==> src/rtl/pool_window_gather_pkg.sv <==
// Shared constants and types for the 2x2 max-pool window gather block.
package pool_window_gather_pkg;

    // Channels per pixel produced by the conv layer.
    localparam int unsigned CHANNEL_OUT = 2;

    // Bits per channel sample (signed, passed through untouched).
    localparam int unsigned PIX_W = 8;

    // Value presented on curr_state_or while a window is valid; enables the pool stage.
    localparam logic [2:0] POOL_EN_STATE = 3'd4;

    // Frame-level control states.
    typedef enum logic [1:0] {
        StIdle  = 2'd0,
        StRun   = 2'd1,
        StDrain = 2'd2
    } gather_state_e;

endpackage

==> src/rtl/pool_line_buf.sv <==
// One-row line buffer: IMG_W pixel slots, single write port, two combinational read ports.
module pool_line_buf
    import pool_window_gather_pkg::*;
#(
    parameter int unsigned IMG_W = 8,
    parameter int unsigned DW    = CHANNEL_OUT * PIX_W,
    localparam int unsigned AW   = $clog2(IMG_W)
) (
    input  logic          clk,
    input  logic          we,
    input  logic [AW-1:0] waddr,
    input  logic [DW-1:0] wdata,
    input  logic [AW-1:0] raddr_a,
    input  logic [AW-1:0] raddr_b,
    output logic [DW-1:0] rdata_a,
    output logic [DW-1:0] rdata_b
);

    // Contents are don't-care after reset, so the array carries no reset.
    logic [DW-1:0] mem [IMG_W];

    // Write the even-row pixel into its column slot.
    always_ff @(posedge clk) begin
        if (we) begin
            mem[waddr] <= wdata;
        end
    end

    // Both read ports are combinational so the window can load in the same cycle.
    always_comb begin
        rdata_a = mem[raddr_a];
        rdata_b = mem[raddr_b];
    end

endmodule

==> src/rtl/pool_window_gather.sv <==
// Gathers a row-major pixel stream into non-overlapping 2x2 windows for the max-pool stage.
module pool_window_gather
    import pool_window_gather_pkg::*;
#(
    parameter int unsigned CH    = CHANNEL_OUT,
    parameter int unsigned IMG_W = 8,
    parameter int unsigned IMG_H = 8
) (
    input  logic                  clk,
    input  logic                  rst_n,
    input  logic                  start,
    input  logic                  in_valid,
    output logic                  in_ready,
    input  logic [CH*PIX_W-1:0]   in_pixel,
    output logic                  win_valid,
    input  logic                  win_ready,
    output logic [CH*2*PIX_W-1:0] pixel_1and2,
    output logic [CH*PIX_W-1:0]   pixel_3,
    output logic [CH*PIX_W-1:0]   pixel_4,
    output logic [2:0]            curr_state_or,
    output logic                  busy,
    output logic                  frame_done
);

    localparam int unsigned DW = CH * PIX_W;
    localparam int unsigned CW = $clog2(IMG_W);
    localparam int unsigned RW = $clog2(IMG_H);

    localparam logic [CW-1:0] COL_LAST = CW'(IMG_W - 1);
    localparam logic [RW-1:0] ROW_LAST = RW'(IMG_H - 1);

    gather_state_e state_q, state_d;

    logic [CW-1:0]   col_q, col_d;
    logic [RW-1:0]   row_q, row_d;
    logic [DW-1:0]   bl_q;
    logic [2*DW-1:0] p12_q;
    logic [DW-1:0]   p3_q, p4_q;
    logic            win_valid_q, win_valid_d;
    logic            frame_done_q;

    logic            accept;
    logic            win_fire;
    logic            last_pix;
    logic            lb_we;
    logic            win_load;
    logic            bl_load;
    logic [CW-1:0]   lb_addr_left;
    logic [DW-1:0]   lb_left, lb_right;
    logic [2*DW-1:0] top_pair;

    // Handshake and decode of where the current beat lands.
    always_comb begin
        in_ready = (state_q == StRun) & (~win_valid_q | win_ready);
        accept   = in_valid & in_ready;
        win_fire = win_valid_q & win_ready;
        last_pix = accept & (row_q == ROW_LAST) & (col_q == COL_LAST);
        lb_we    = accept & ~row_q[0];
        bl_load  = accept & row_q[0] & ~col_q[0];
        win_load = accept & row_q[0] & col_q[0];
        // col is odd when the left read matters, so clearing bit 0 gives col-1.
        lb_addr_left = col_q & ~CW'(1);
    end

    pool_line_buf #(
        .IMG_W (IMG_W),
        .DW    (DW)
    ) u_line_buf (
        .clk     (clk),
        .we      (lb_we),
        .waddr   (col_q),
        .wdata   (in_pixel),
        .raddr_a (lb_addr_left),
        .raddr_b (col_q),
        .rdata_a (lb_left),
        .rdata_b (lb_right)
    );

    // Interleave top-left/top-right per channel into the pixel_1and2 layout.
    always_comb begin
        top_pair = '0;
        for (int c = 0; c < int'(CH); c++) begin
            top_pair[c*2*PIX_W +: PIX_W]         = lb_left[c*PIX_W +: PIX_W];
            top_pair[c*2*PIX_W + PIX_W +: PIX_W] = lb_right[c*PIX_W +: PIX_W];
        end
    end

    // Frame FSM next state.
    always_comb begin
        state_d = state_q;
        unique case (state_q)
            StIdle:  if (start)    state_d = StRun;
            StRun:   if (last_pix) state_d = StDrain;
            StDrain: if (win_fire) state_d = StIdle;
            default: state_d = StIdle;
        endcase
    end

    // Row/column position of the next beat; parked at 0,0 while idle.
    always_comb begin
        col_d = col_q;
        row_d = row_q;
        if (state_q == StIdle) begin
            col_d = '0;
            row_d = '0;
        end else if (accept) begin
            if (col_q == COL_LAST) begin
                col_d = '0;
                row_d = (row_q == ROW_LAST) ? '0 : row_q + RW'(1);
            end else begin
                col_d = col_q + CW'(1);
            end
        end
    end

    // A new window wins over a consume in the same cycle, giving back-to-back windows.
    always_comb begin
        win_valid_d = win_valid_q;
        if (win_load) begin
            win_valid_d = 1'b1;
        end else if (win_fire) begin
            win_valid_d = 1'b0;
        end
    end

    // Control state registers.
    always_ff @(posedge clk or negedge rst_n) begin
        if (!rst_n) begin
            state_q      <= StIdle;
            col_q        <= '0;
            row_q        <= '0;
            win_valid_q  <= 1'b0;
            frame_done_q <= 1'b0;
        end else begin
            state_q      <= state_d;
            col_q        <= col_d;
            row_q        <= row_d;
            win_valid_q  <= win_valid_d;
            frame_done_q <= (state_q == StDrain) & win_fire;
        end
    end

    // Window data registers; they only change on a load, so they hold while stalled.
    always_ff @(posedge clk or negedge rst_n) begin
        if (!rst_n) begin
            bl_q  <= '0;
            p12_q <= '0;
            p3_q  <= '0;
            p4_q  <= '0;
        end else begin
            if (bl_load) begin
                bl_q <= in_pixel;
            end
            if (win_load) begin
                p12_q <= top_pair;
                p3_q  <= bl_q;
                p4_q  <= in_pixel;
            end
        end
    end

    // Output drive.
    always_comb begin
        win_valid     = win_valid_q;
        pixel_1and2   = p12_q;
        pixel_3       = p3_q;
        pixel_4       = p4_q;
        curr_state_or = win_valid_q ? POOL_EN_STATE : 3'd0;
        busy          = (state_q != StIdle);
        frame_done    = frame_done_q;
    end

endmodule

==> config.mk <==
export PLATFORM = ihp-sg13g2
export DESIGN_NAME = pool_window_gather
export DESIGN_NICKNAME = d
export VERILOG_FILES = /design/src/rtl/pool_window_gather_pkg.sv /design/src/rtl/pool_line_buf.sv /design/src/rtl/pool_window_gather.sv
export SDC_FILE = /design/constraint.sdc
export NUM_CORES = 1
export LEC_CHECK = 0
export BUFFER_PORTS_ARGS = -buffer_cell sg13g2_buf_1
export CAP_MARGIN = 20
export CORE_MARGIN = 20
export CORE_UTILIZATION = 40
export DETAILED_ROUTE_END_ITERATION = 8
export GPL_ROUTABILITY_DRIVEN = 0
export PLACE_DENSITY_LB_ADDON = 0.2
export SYNTH_ARGS = -nofsm -noshare
export SYNTH_HDL_FRONTEND = slang
export SYNTH_SLANG_ARGS = --single-unit
==> constraint.sdc <==
create_clock -name clk -period 1.5 [get_ports clk]
set_input_delay 0.375 -clock clk [delete_from_list [all_inputs] [get_ports clk]]
set_output_delay 0.375 -clock clk [all_outputs]
set_load 0.005 [all_outputs]
Word level (Yosys, flattened, before mapping)
Memory sizes are Yosys's and may differ from the RTL's. A register that Yosys moved wholly into a read port is not among the register bits.
Cells that the tools add are included.
Widths: inputs -> output; s select.
{ "op_classes": {"add_sub_neg": 2, "n_mul": 0, "div": 0, "magnitude_cmp": 0, "eq_ne": 7, "shifts": 0, "muxes": 16, "bitwise_logic": 14, "reduce_logical": 9} }
{ "op_table": {"columns": ["op", "count"], "rows": [
  ["$mux 3", 8],
  ["$and 1x1->1", 10],
  ["$reduce_bool 2->1", 4],
  ["$add 3x1->3 const B", 2],
  ["$eq 3x3->1 const B", 2],
  ["$mux 2", 3],
  ["$ne 2x2->1 const B", 3],
  ["$pmux 2 s3", 1],
  ["$mux 1", 4],
  ["$not 1->1", 3],
  ["$reduce_and 3->1", 1],
  ["$eq 2x1->1 const B", 1],
  ["$eq 2x2->1 const B", 1],
  ["$logic_not 1->1", 2],
  ["$logic_not 2->1", 1],
  ["$reduce_and 2->1", 1],
  ["$or 1x1->1", 1]
]} }
{ "totals": {"regBits": 58, "latch_bits": 0, "ram_bits": 128, "rom_bits": 0, "in_bits": 21, "out_inout_bits": 71, "memories": 1} }
{ "mem_list": {"columns": ["memory", "depth", "word_bits", "read_ports", "rd_clocked_by_memory_dff", "write_ports", "line", "source"], "rows": [
  ["u_line_buf.mem", 8, 16, 2, 2, 1, "pool_line_buf.sv:20", "logic [DW-1:0] mem [IMG_W];"]
]} }

Depth between registers and ports, before layout
Gate-level depths: netlist of the first run.
{ "logic_depth": {"depth_word": 8, "mapped_depth": 8, "ltp_nobuf": 5} }

By module
Synthesis of the first run repeated with hierarchy kept, for this count alone.
{ "hier_totals": {"hier_cells": 643, "hier_area_um2": 18965.9} }
{ "modules_own_cells": {"columns": ["module", "n_inst", "cells_per_inst", "area_each_um2", "seq_area_each_um2"], "rows": [
  ["pool_line_buf", 1, 419, 12537.5, 6270.6],
  ["pool_window_gather", 1, 224, 6428.4, 4409.0]
]} }

Worst setup path after synthesis of the first run
No wires, ideal clock.
{ "synth_timing": {"path_type": "input -> register", "from": "input in_valid", "to": "memory u_line_buf.mem[6][10] (netlist bit)", "t_arrival_ps": 1131, "required_time_ps": 1378, "setup_slack_ps": 247, "cell_stages": 6, "path_cell_list": "inv_1 > nor4_2 > and4_1 > buf_8 > buf_16 > mux2_1"} }
{ "synth_between": {"elab_chain_cells": 4} }
{ "synth_lines": {"columns": ["element", "line", "source"], "rows": [
  ["from (decl)", "pool_window_gather.sv:12", "input logic in_valid,"],
  ["$and 1x1->1", "pool_window_gather.sv:55", "accept = in_valid & in_ready;"],
  ["$and 1x1->1", "pool_window_gather.sv:58", "lb_we = accept & ~row_q[0];"],
  ["$mux 1", "pool_line_buf.sv:24", "if (we) begin"],
  ["$mux 1 (not written as such)", "pool_line_buf.sv:25", "mem[waddr] <= wdata;"],
  ["to (decl)", "pool_line_buf.sv:20", null]
]} }
Every way passes these cells.

Worst setup path in the final report of the first run
{ "layout_timing": {"from": "register state_q[0]", "to": "output busy"} }
{ "layout_between": {"elab_chain_cells": 1} }
{ "layout_lines": {"columns": ["element", "line", "source"], "rows": [
  ["from (decl)", "pool_window_gather.sv:32", "gather_state_e state_q, state_d;"],
  ["from (signal assigned)", "pool_window_gather.sv:129", "state_q <= StIdle;"],
  ["from (signal assigned)", "pool_window_gather.sv:135", "state_q <= state_d;"],
  ["$reduce_bool 2->1", "pool_window_gather.sv:169", "busy = (state_q != StIdle);"],
  ["to (decl)", "pool_window_gather.sv:21", "output logic busy,"]
]} }
Every way passes these cells.

==> results of run 1 <==
where the power goes:
part / internal (mW) / switching [mW] / total [mW]
registers: 11.7 / 1.02 / 12.7
clock network: 3.04 / 1.66 / 4.70
logic: 3.91 / 2.62 / 6.53
total: 18.6 / 5.30 / 23.9
logic make-up (layout without fill, tap and decap cells):
| group | after synthesis | count (layout) | share of synthesized area, % |
|---|---|---|---|
| xor+xnor | 2 | 2 | 0.1569 |
| simple gates | 115 | 115 | 5.492 |
| flops | 218 | 218 | 57.72 |
| buf+inv | 82 | 263 | 5.423 |
| mux | 265 | 265 | 26.96 |
| compound gates | 74 | 74 | 4.167 |
| other cells | 2 | 130 | 0.07846 |
layer usage:
layer,routed length (µm),up-vias,global-route usage [%]
Metal1,-,3359,-
Metal2,16690,2771,15.43
Metal4,152,2,0
Metal5,2,-,0
Metal3,15370,24,11.26
worst paths after layout:
| check | endpoint | startpoint | slack [ns] | cells past startpoint |
|---|---|---|---|---|
| hold reg to reg | pixel_1and2[25]$_DFFE_PN0P_ | pixel_1and2[25]$_DFFE_PN0P_ | 0.30 | 2 |
| setup / recovery | busy | state_q[0]$_DFFE_PN0P_ | 0.16 | 3 |
| hold / removal | state_q[0]$_DFFE_PN0P_ | start | 0.25 | 3 |
| max in group asynchronous | bl_q[0]$_DFFE_PN0P_ | rst_n | 0.76 | 4 |
| setup reg to reg | u_line_buf.mem[1][3]$_DFFE_PP_ | state_q[0]$_DFFE_PN0P_ | 0.16 | 5 |
| min in group asynchronous | pixel_3[6]$_DFFE_PN0P_ | rst_n | 0.44 | 3 |
registers in the layout, indices dropped and copies added (netlist names):
name	flops
pixel_1and2	32
bl_q	16
pixel_3	16
u_line_buf.mem	128
state_q	2
col_q	3
pixel_4	16
frame_done	1
row_q	3
win_valid	1
per-stage QoR:
| stage | total power, mW | std cells | setup slack, ns | hold WS [ns] |
|---|---|---|---|---|
| after detailed placement | 19.44 | 1033 | -0.02678 | 0.2919 |
| after global placement | 19.38 | 1032 | 0.03853 | 0.2902 |
| after global routing | 25.15 | 1067 | 0.03231 | 0.2330 |
| after floorplan | 17.34 | 886 | 0.2466 | 0.2857 |
| final | 23.95 | 1067 | 0.1571 | 0.2540 |
| after CTS | 24.19 | 1067 | 0.1203 | 0.2291 |
worst max-delay path, cell delays in order, from the launching register on:
cell and delay, ns:
dfrbpq_1 0.21, nor2_1 0.22, inv_1 0.14, buf_1 0.10
layout make-up:
type | count | area, µm²
Tie cell | 130 | 943.5
Timing Repair Buffer | 224 | 2045
Multi-Input combinational cell | 456 | 6804
Sequential cell | 218 | 10680
Inverter | 5 | 27.22
Clock buffer | 34 | 1433
Fill cell | 2548 | 23490
placed cells by master (no fill, tap or decap), types with 2 or more instances in the layout:
cell	Yosys	layout
mux2_1	256	256
dfrbpq_1	218	218
buf_1	29	170
tiehi	1	128
a21oi_1	34	34
buf_16	1	30
nor2b_1	29	29
buf_2	13	29
nand2_1	25	25
buf_8	12	22
o21ai_1	17	17
nor2_1	16	16
a221oi_1	16	16
nand2b_1	15	15
and2_1	10	10
mux4_1	9	9
a22oi_1	7	7
buf_4	22	7
nor3_1	6	6
inv_1	5	5
nand4_1	3	3
and4_1	2	2
or2_1	2	2
xnor2_1	2	2
tielo	1	2
==> summary.md, run 1 <==
| Metric | Value |
|---|---|
| Status | finished, final reports clean |
| Share of cells above drive strength 1 | approximately 8.6% |
| Area grow syn2layout | 18.54% |
| Register area share after synthesis | around 58% |
| Pwr Density | between 1000 and 1500 mW/mm² |
| Flops & latches, synth | ~220 |
| Yosys warns | 1 |
| Cts hold-fix bufs | 0 |
| Number of max-slew violations in the final report | 0 |
| Antenna violations before repair | 0 |
| Die Wd | 255.1 µm |
| WS Path Type | flop to output port |
| Max Buffers Root-to-Sink | 3 |
| Fin Clk Skew | between 0.006 and 0.007 ns |
| Setup tns final | 0 ns |
| # Taps | 0 |
| Number of global-route vias before repair | between 6000 and 7000 |
| Peak fanout along the critical path | 6 |
| Layout Nets | about 1100 |
| Pins over their fanout limit | 0 |
| CTS tree | done |
| CTS clock-pin slew for the worst setup and hold paths | roughly 0.030 ns |
| DIE AREA | roughly 0.065 mm² |
| CTS resizes | 0 |
| Post-DRT Antenna Nets | 0 |
| HP Class | input port to flop |
| Final wirelength | 32.22 mm |
| Crit. End Element | output port |
| Cells after Synth | 758 |
| Worst skew pair latency | approximately 0.3 ns |
| CP Data Required Time | between 1 and 1.5 ns |
| Fin util | around half |
| Most numerous cell in the Yosys netlist | mux2_1 |
| Routed len/inst | a little over 30 µm |
| Chip Height | ~260 µm |
| Avg Vias per Cell | around 5.8 |
| Number of buffers added for setup after CTS | 0 |
| Grt total ovfl | 0 |
| Post-layout min period | 1.343 ns |
| First-pass detailed-route iteration total | 4 |
| Leak | 1616 nW |
| Fin area | 0.02193 mm² |
| Worst EP arrival | ~0.97 ns |
| Yosys cell types | 32 |
| CTS H-tree lvls | 2 |
| Peak Freq | roughly 740 MHz |
| RSZ-0062 raised after global routing | no |
| Top cells by area, synth | dfrbpq_1, mux2_1, mux4_1 |
| Startpoint Class | flop |
| # rows | 56 |
| Slew Limit Headroom | a little over four fifths |
| Antenna fix cells | 0 |
| First-pass GRT wire length | 49.69 mm |
| Synth top area share | between 50 and 60% |
| IO Pins | 92 |
| Synth area leader | dfrbpq_1 |
| Starting DRT DRC Count | approximately 220 |
| # clock sinks | 218 |
| Max-cap violations | 0 |
| Buffers on Ports | ~90 |
| GR Util All Layers | roughly 6.6% |
| DP Area | 0.02050 mm² |
| Total number of vias | between 6000 and 7000 |
| Largest net degree at the start of global routing | 9 |
| Worst Max-Slew Pin Slew | 0.4060 ns |
| Core area | approximately 0.045 mm² |
| Initial Util | approximately two fifths |
| DP HPWL | between 20 and 25 mm |
| Dominant synthesized flop cell | dfrbpq_1 |
| Post-Syn Area | 0.01850 mm² |
| Tcrit/Tclk final | between 80% and 90% |
| Clock Tree Root | buf_8 |
| Final Hold Viols | 0 |
| CTS Buf Count | 33 |
| Synth cell count leaders | mux2_1, dfrbpq_1, a21oi_1, buf_1, nor2b_1 |
| Final setup viols | 0 |
| # DRC | 0 |
| Maximum VDD drop | approximately 15 mV |
| Syn_area_per_cell | 24.41 µm² |
Power figures use the tool's default switching activity.
==> run 2: changes to the inputs <==
--- a/config.mk
+++ b/config.mk
@@ -8,10 +8,10 @@
 export BUFFER_PORTS_ARGS = -buffer_cell sg13g2_buf_1
 export CAP_MARGIN = 20
 export CORE_MARGIN = 20
-export CORE_UTILIZATION = 40
+export CORE_UTILIZATION = 55
 export DETAILED_ROUTE_END_ITERATION = 8
 export GPL_ROUTABILITY_DRIVEN = 0
-export PLACE_DENSITY_LB_ADDON = 0.2
+export PLACE_DENSITY = 0.77
 export SYNTH_ARGS = -nofsm -noshare
 export SYNTH_HDL_FRONTEND = slang
 export SYNTH_SLANG_ARGS = --single-unit
==> summary.md, run 2 (synthesized netlist as in run 1, its figures left out) <==
| Metric | Value |
|---|---|
| Status | finished, final reports clean |
| Chip Height | 223.4 µm |
| CTS H-tree lvls | 2 |
| CTS resizes | 0 |
| Share of cells above drive strength 1 | 8.601% |
| Maximum VDD drop | 10.32 mV |
| Number of global-route vias before repair | 6796 |
| Final Hold Viols | 0 |
| Clock Tree Root | buf_8 |
| Worst Max-Slew Pin Slew | roughly 0.27 ns |
| Internal | between 15 and 20 mW |
| Final setup viols | 0 |
| # DRC | 0 |
| Final wirelength | between 30 and 40 mm |
| Layout Nets | approximately 1100 |
| DP Area | 0.02036 mm² |
| RSZ-0062 raised after global routing | no |
| Fin area | about 0.022 mm² |
| GR Util All Layers | under 10% |
| Number of buffers added for setup after CTS | 0 |
| Post-layout min period | 1.372 ns |
| Fin Clk Skew | 0.004640 ns |
| Total number of vias | around 6300 |
| HP Class | input port to flop |
| Largest net degree at the start of global routing | 9 |
| CTS Buf Count | 33 |
| Avg Vias per Cell | approximately 6 |
| Place WS | between 0.02 and 0.025 ns |
| Max-cap violations | 0 |
| Core area | 0.03249 mm² |
| Routed len/inst | ~30 µm |
| Crit. End Element | flop |
| Initial Util | between 50% and 60% |
| Post-DRT Antenna Nets | 0 |
| # rows | 47 |
| Startpoint Class | flop |
| Peak fanout along the critical path | 7 |
| Slew Limit Headroom | around 89% |
| First-pass detailed-route iteration total | 4 |
| Buffers on Ports | 89 |
| Area grow syn2layout | 17.79% |
| Worst skew pair latency | approximately 0.30 ns |
| # clock sinks | roughly 220 |
| Commonest cells after routing, fill and taps aside | mux2_1, dfrbpq_1, buf_1 |
| Setup tns final | 0 ns |
| CTS tree | done |
| Pins over their fanout limit | 0 |
| Sw Share | 22.37% |
| Die Wd | ~220 µm |
| Tcrit/Tclk final | between 90% and 100% |
| First-pass GRT wire length | ~50 mm |
| DP HPWL | around 24 mm |
| Most common cell after layout, fill and taps aside | mux2_1 |
| Starting DRT DRC Count | about 270 |
| Sequential fraction of design power | between 50% and 60% |
| Cts hold-fix bufs | 0 |
| Sw Pwr | 5.364 mW |
| Combinational Power Share | between 20 and 30% |
| # Taps | 0 |
| Leak | roughly 840 nW |
| Dpl cells | approximately 1000 |
| CTS clock-pin slew for the worst setup and hold paths | around 0.030 ns |
| Pwr Density | around 1100 mW/mm² |
| Filler instances | 1435 |
| Max Buffers Root-to-Sink | 3 |
| Number of max-slew violations in the final report | 0 |
| Largest register FFs | approximately 130 |
| Finished Layout Cells | roughly 1100 |
| Fin util | between 60% and 70% |
| Worst EP arrival | roughly 1.6 ns |
| WS Path Type | flop to flop |
| Biggest register | u_line_buf.mem |
| Final Power | roughly 24 mW |
| Peak Freq | 729.1 MHz |
| Grt total ovfl | 0 |
| Antenna violations before repair | 0 |
| CP Data Required Time | between 1.5 and 2 ns |
| Setup ws final | 0.1284 ns |
| DIE AREA | about 0.05 mm² |
| IO Pins | 92 |
| Antenna fix cells | 0 |
| Hold_ws | 0.2552 ns |
| Clock power share | between 10% and 20% |
[run 2: layout make-up]
class / count / area, µm² / area share (%)
Tie cell: 130 / 943.5 / 4.329
Inverter: 5 / 27.22 / 0.1249
Multi-Input combinational cell: 456 / 6804 / 31.22
Clock buffer: 34 / 1433 / 6.577
Timing Repair Buffer: 215 / 1905 / 8.742
Sequential cell: 218 / 10680 / 49.01
[run 2: worst paths after layout]
| check | start | end | slack [ns] | cells after the start |
|---|---|---|---|---|
| max in group asynchronous | rst_n | col_q[2]$_DFFE_PN0P_ | 0.57 | 4 |
| hold / removal | start | state_q[0]$_DFFE_PN0P_ | 0.26 | 3 |
| setup reg to reg | col_q[2]$_DFFE_PN0P_ | u_line_buf.mem[7][3]$_DFFE_PP_ | 0.13 | 5 |
| hold reg to reg | pixel_1and2[14]$_DFFE_PN0P_ | pixel_1and2[14]$_DFFE_PN0P_ | 0.30 | 2 |
| min in group asynchronous | rst_n | pixel_4[14]$_DFFE_PN0P_ | 0.45 | 1 |
| setup / recovery | col_q[2]$_DFFE_PN0P_ | u_line_buf.mem[7][3]$_DFFE_PP_ | 0.13 | 5 |
[run 2: worst max-delay path: stages, from the launching register on]
cell      delay, ns
dfrbpq_1       0.30
and3_1         0.17
nand4_1        0.16
nor2_2         0.15
buf_1          0.24
mux2_1         0.21
[run 2: per-layer routing]
metal   routed length [µm]  vias up  track usage (%)
Metal1                   -     3334                -
Metal2               16430     2908            20.38
Metal3               14880      104            14.22
Metal4                 651        0          0.01742
Metal5                   0        -                0
[run 2: power by group through the flow]
stage / combinational (mW) / sequential, mW / clock [mW]
floorplan: 4.89 / 12.4 / 0
global placement: 6.42 / 12.8 / 0
detailed placement: 6.55 / 12.8 / 0
CTS: 6.61 / 12.8 / 4.70
global route: 7.17 / 13.0 / 4.90
finish: 6.54 / 12.8 / 4.67
==> run 3: changes to the inputs <==
--- a/config.mk
+++ b/config.mk
@@ -7,11 +7,11 @@
 export LEC_CHECK = 0
 export BUFFER_PORTS_ARGS = -buffer_cell sg13g2_buf_1
 export CAP_MARGIN = 20
-export CORE_MARGIN = 20
+export CORE_MARGIN = 17
 export CORE_UTILIZATION = 55
 export DETAILED_ROUTE_END_ITERATION = 8
 export GPL_ROUTABILITY_DRIVEN = 0
-export PLACE_DENSITY = 0.77
+export PLACE_DENSITY_LB_ADDON = 0.3
 export SYNTH_ARGS = -nofsm -noshare
 export SYNTH_HDL_FRONTEND = slang
 export SYNTH_SLANG_ARGS = --single-unit
==> summary.md, run 3 (synthesized netlist as in run 1, its figures left out) <==
| Metric | Value |
|---|---|
| # Taps | 0 |
| Peak Freq | 740.5 MHz |
| Fin area | 0.02185 mm² |
| CP Data Required Time | between 1.5 and 2 ns |
| HP Class | input port to flop |
| Crit. End Element | flop |
| Critical path's slowest cell | buf_1 |
| CTS clock-pin slew for the worst setup and hold paths | approximately 0.03 ns |
| Initial Util | 55.76% |
| Delay-heaviest family, CP | buffers and inverters |
| Min-delay src | start |
| Setup tns final | 0 ns |
| Post-layout min period | roughly 1.4 ns |
| Status | finished, final reports clean |
| Fin Clk Skew | 0.008505 ns |
| Antenna fix cells | 0 |
| Chip Height | around 220 µm |
| DP HPWL | 23.90 mm |
| Total number of vias | approximately 6200 |
| Grt total ovfl | 0 |
| R2r worst-path depth | 6 |
| CTS H-tree lvls | 2 |
| Starting DRT DRC Count | between 200 and 300 |
| Largest net degree at the start of global routing | 9 |
| Startpoint Class | flop |
| Final wirelength | 31.01 mm |
| Final Hold Viols | 0 |
| Clock Tree Root | buf_8 |
| # DRC | 0 |
| DP Area | between 0.02 and 0.025 mm² |
| Final setup viols | 0 |
| Layout Nets | roughly 1100 |
| Hold Path Cell Cnt | 3 |
| First-pass GRT wire length | a little under 50 mm |
| Cell mode on critical path | mux2_1 |
| Pwr Density | between 1000 and 1500 mW/mm² |
| WS Path Type | flop to flop |
| Reg2reg start | col_q[0]$_DFFE_PN0P_ |
| Commonest cells after routing, fill and taps aside | mux2_1, dfrbpq_1, buf_1 |
| # clock sinks | approximately 220 |
| Pins over their fanout limit | 0 |
| Tcrit/Tclk final | 90.03% |
| Max Buffers Root-to-Sink | 3 |
| Buffers on Ports | between 80 and 90 |
| Setup slack, reg-to-reg | between 0.1 and 0.15 ns |
| RSZ-0062 raised after global routing | no |
| Area grow syn2layout | 18.08% |
| GR Util All Layers | approximately 8.8% |
| Worst reg2reg path endpoint | pixel_1and2[10]$_DFFE_PN0P_ |
| Die Wd | approximately 220 µm |
| Max-cap violations | 0 |
| Largest register FFs | ~130 |
| Worst path cell trace | buf_2 -> buf_1 -> mux2_1 -> a221oi_1 -> o21ai_1 -> mux2_1 |
| Most common cell after layout, fill and taps aside | mux2_1 |
| Worst Max-Slew Pin Slew | 0.4438 ns |
| Post-DRT Antenna Nets | 0 |
| Leak | between 800 and 900 nW |
| IO Pins | 92 |
| Maximum VDD drop | 14.91 mV |
| Hold_ws | roughly 0.28 ns |
| # rows | 48 |
| Slew Limit Headroom | between 80% and 90% |
| Worst EP arrival | 1.53 ns |
| Antenna violations before repair | 0 |
| CTS Buf Count | 33 |
| Number of global-route vias before repair | 6932 |
| Number of max-slew violations in the final report | 0 |
| Filler instances | 1491 |
| Core area | 0.03318 mm² |
| DIE AREA | roughly 0.047 mm² |
| Cts hold-fix bufs | 0 |
| Worst Hold End | state_q[0]$_DFFE_PN0P_ |
| CTS tree | done |
| CTS resizes | 0 |
| Share of cells above drive strength 1 | just under 8% |
| Critical path buffer and inverter count | 2 |
| CP max stage delay | 0.24 ns |
| Routed len/inst | around 29 µm |
| Biggest register | u_line_buf.mem |
| First-pass detailed-route iteration total | 4 |
| Worst skew pair latency | around 0.30 ns |
| Number of buffers added for setup after CTS | 0 |
| Peak fanout along the critical path | 8 |
| Avg Vias per Cell | approximately 6 |
## run 3: changes by cell type in the layout (fill, tap and decap cells not counted)
cell   change
buf_4      +9
buf_1     +14
buf_2     -17
buf_8      -1
## run 3: tightest hold or removal path, stage by stage
cell,delay [ns]
buf_1,0.05
nor2_1,0.06
nor3_1,0.05
## run 3: per-layer routing
| layer | wire (µm) | track usage, % | up-vias |
|---|---|---|---|
| Metal3 | 14720 | 15.05 | 56 |
| Metal1 | - | - | 3352 |
| Metal5 | 0 | 0 | - |
| Metal2 | 15850 | 20.84 | 2824 |
| Metal4 | 441 | 0 | 0 |
## run 3: worst max-delay path by stage
| stage | from | cells after the start | to | slack (ns) |
|---|---|---|---|---|
| finish | col_q[0]$_DFFE_PN0P_ | 6 | pixel_1and2[10]$_DFFE_PN0P_ | 0.15 |
| global route | state_q[1]$_DFFE_PN0P_ | 5 | u_line_buf.mem[2][11]$_DFFE_PP_ | 0.03 |
| CTS | col_q[0]$_DFFE_PN0P_ | 6 | pixel_1and2[9]$_DFFE_PN0P_ | 0.15 |
| detailed placement | in_valid | 6 | u_line_buf.mem[2][7]$_DFFE_PP_ | -0.0005 |
| global placement | win_ready | 6 | u_line_buf.mem[2][9]$_DFFE_PP_ | 0.05 |
| floorplan | in_valid | 6 | u_line_buf.mem[6][10]$_DFFE_PP_ | 0.25 |
## run 3: per-stage QoR
| stage | std cells | power, mW | setup WS [ns] | util (%) |
|---|---|---|---|---|
| floorplan | 886 | 17.34 | 0.2466 | - |
| global placement | 1029 | 19.12 | 0.05357 | 61.52 |
| detailed placement | 1029 | 19.29 | -0.0005000 | 61.52 |
| CTS | 1063 | 23.98 | 0.1459 | 65.84 |
| global route | 1063 | 24.93 | 0.02932 | 65.84 |
| finish | 1063 | 23.86 | 0.1496 | 65.84 |
## run 3: where the power goes
| part | total [mW] | internal, mW | switching [mW] |
|---|---|---|---|
| combinational | 6.42 | 3.84 | 2.58 |
| clock | 4.67 | 3.04 | 1.63 |
| sequential | 12.8 | 11.7 | 1.08 |
## run 3: final cells by class
cell class                 count  area (µm²)  area share (%)
multi-input combinational    456        6804           31.14
inverter                       5       27.22          0.1246
clock buffer                  34        1433           6.561
tie                          130       943.5           4.319
sequential                   218       10680           48.88
timing repair buffer         220        1960           8.969
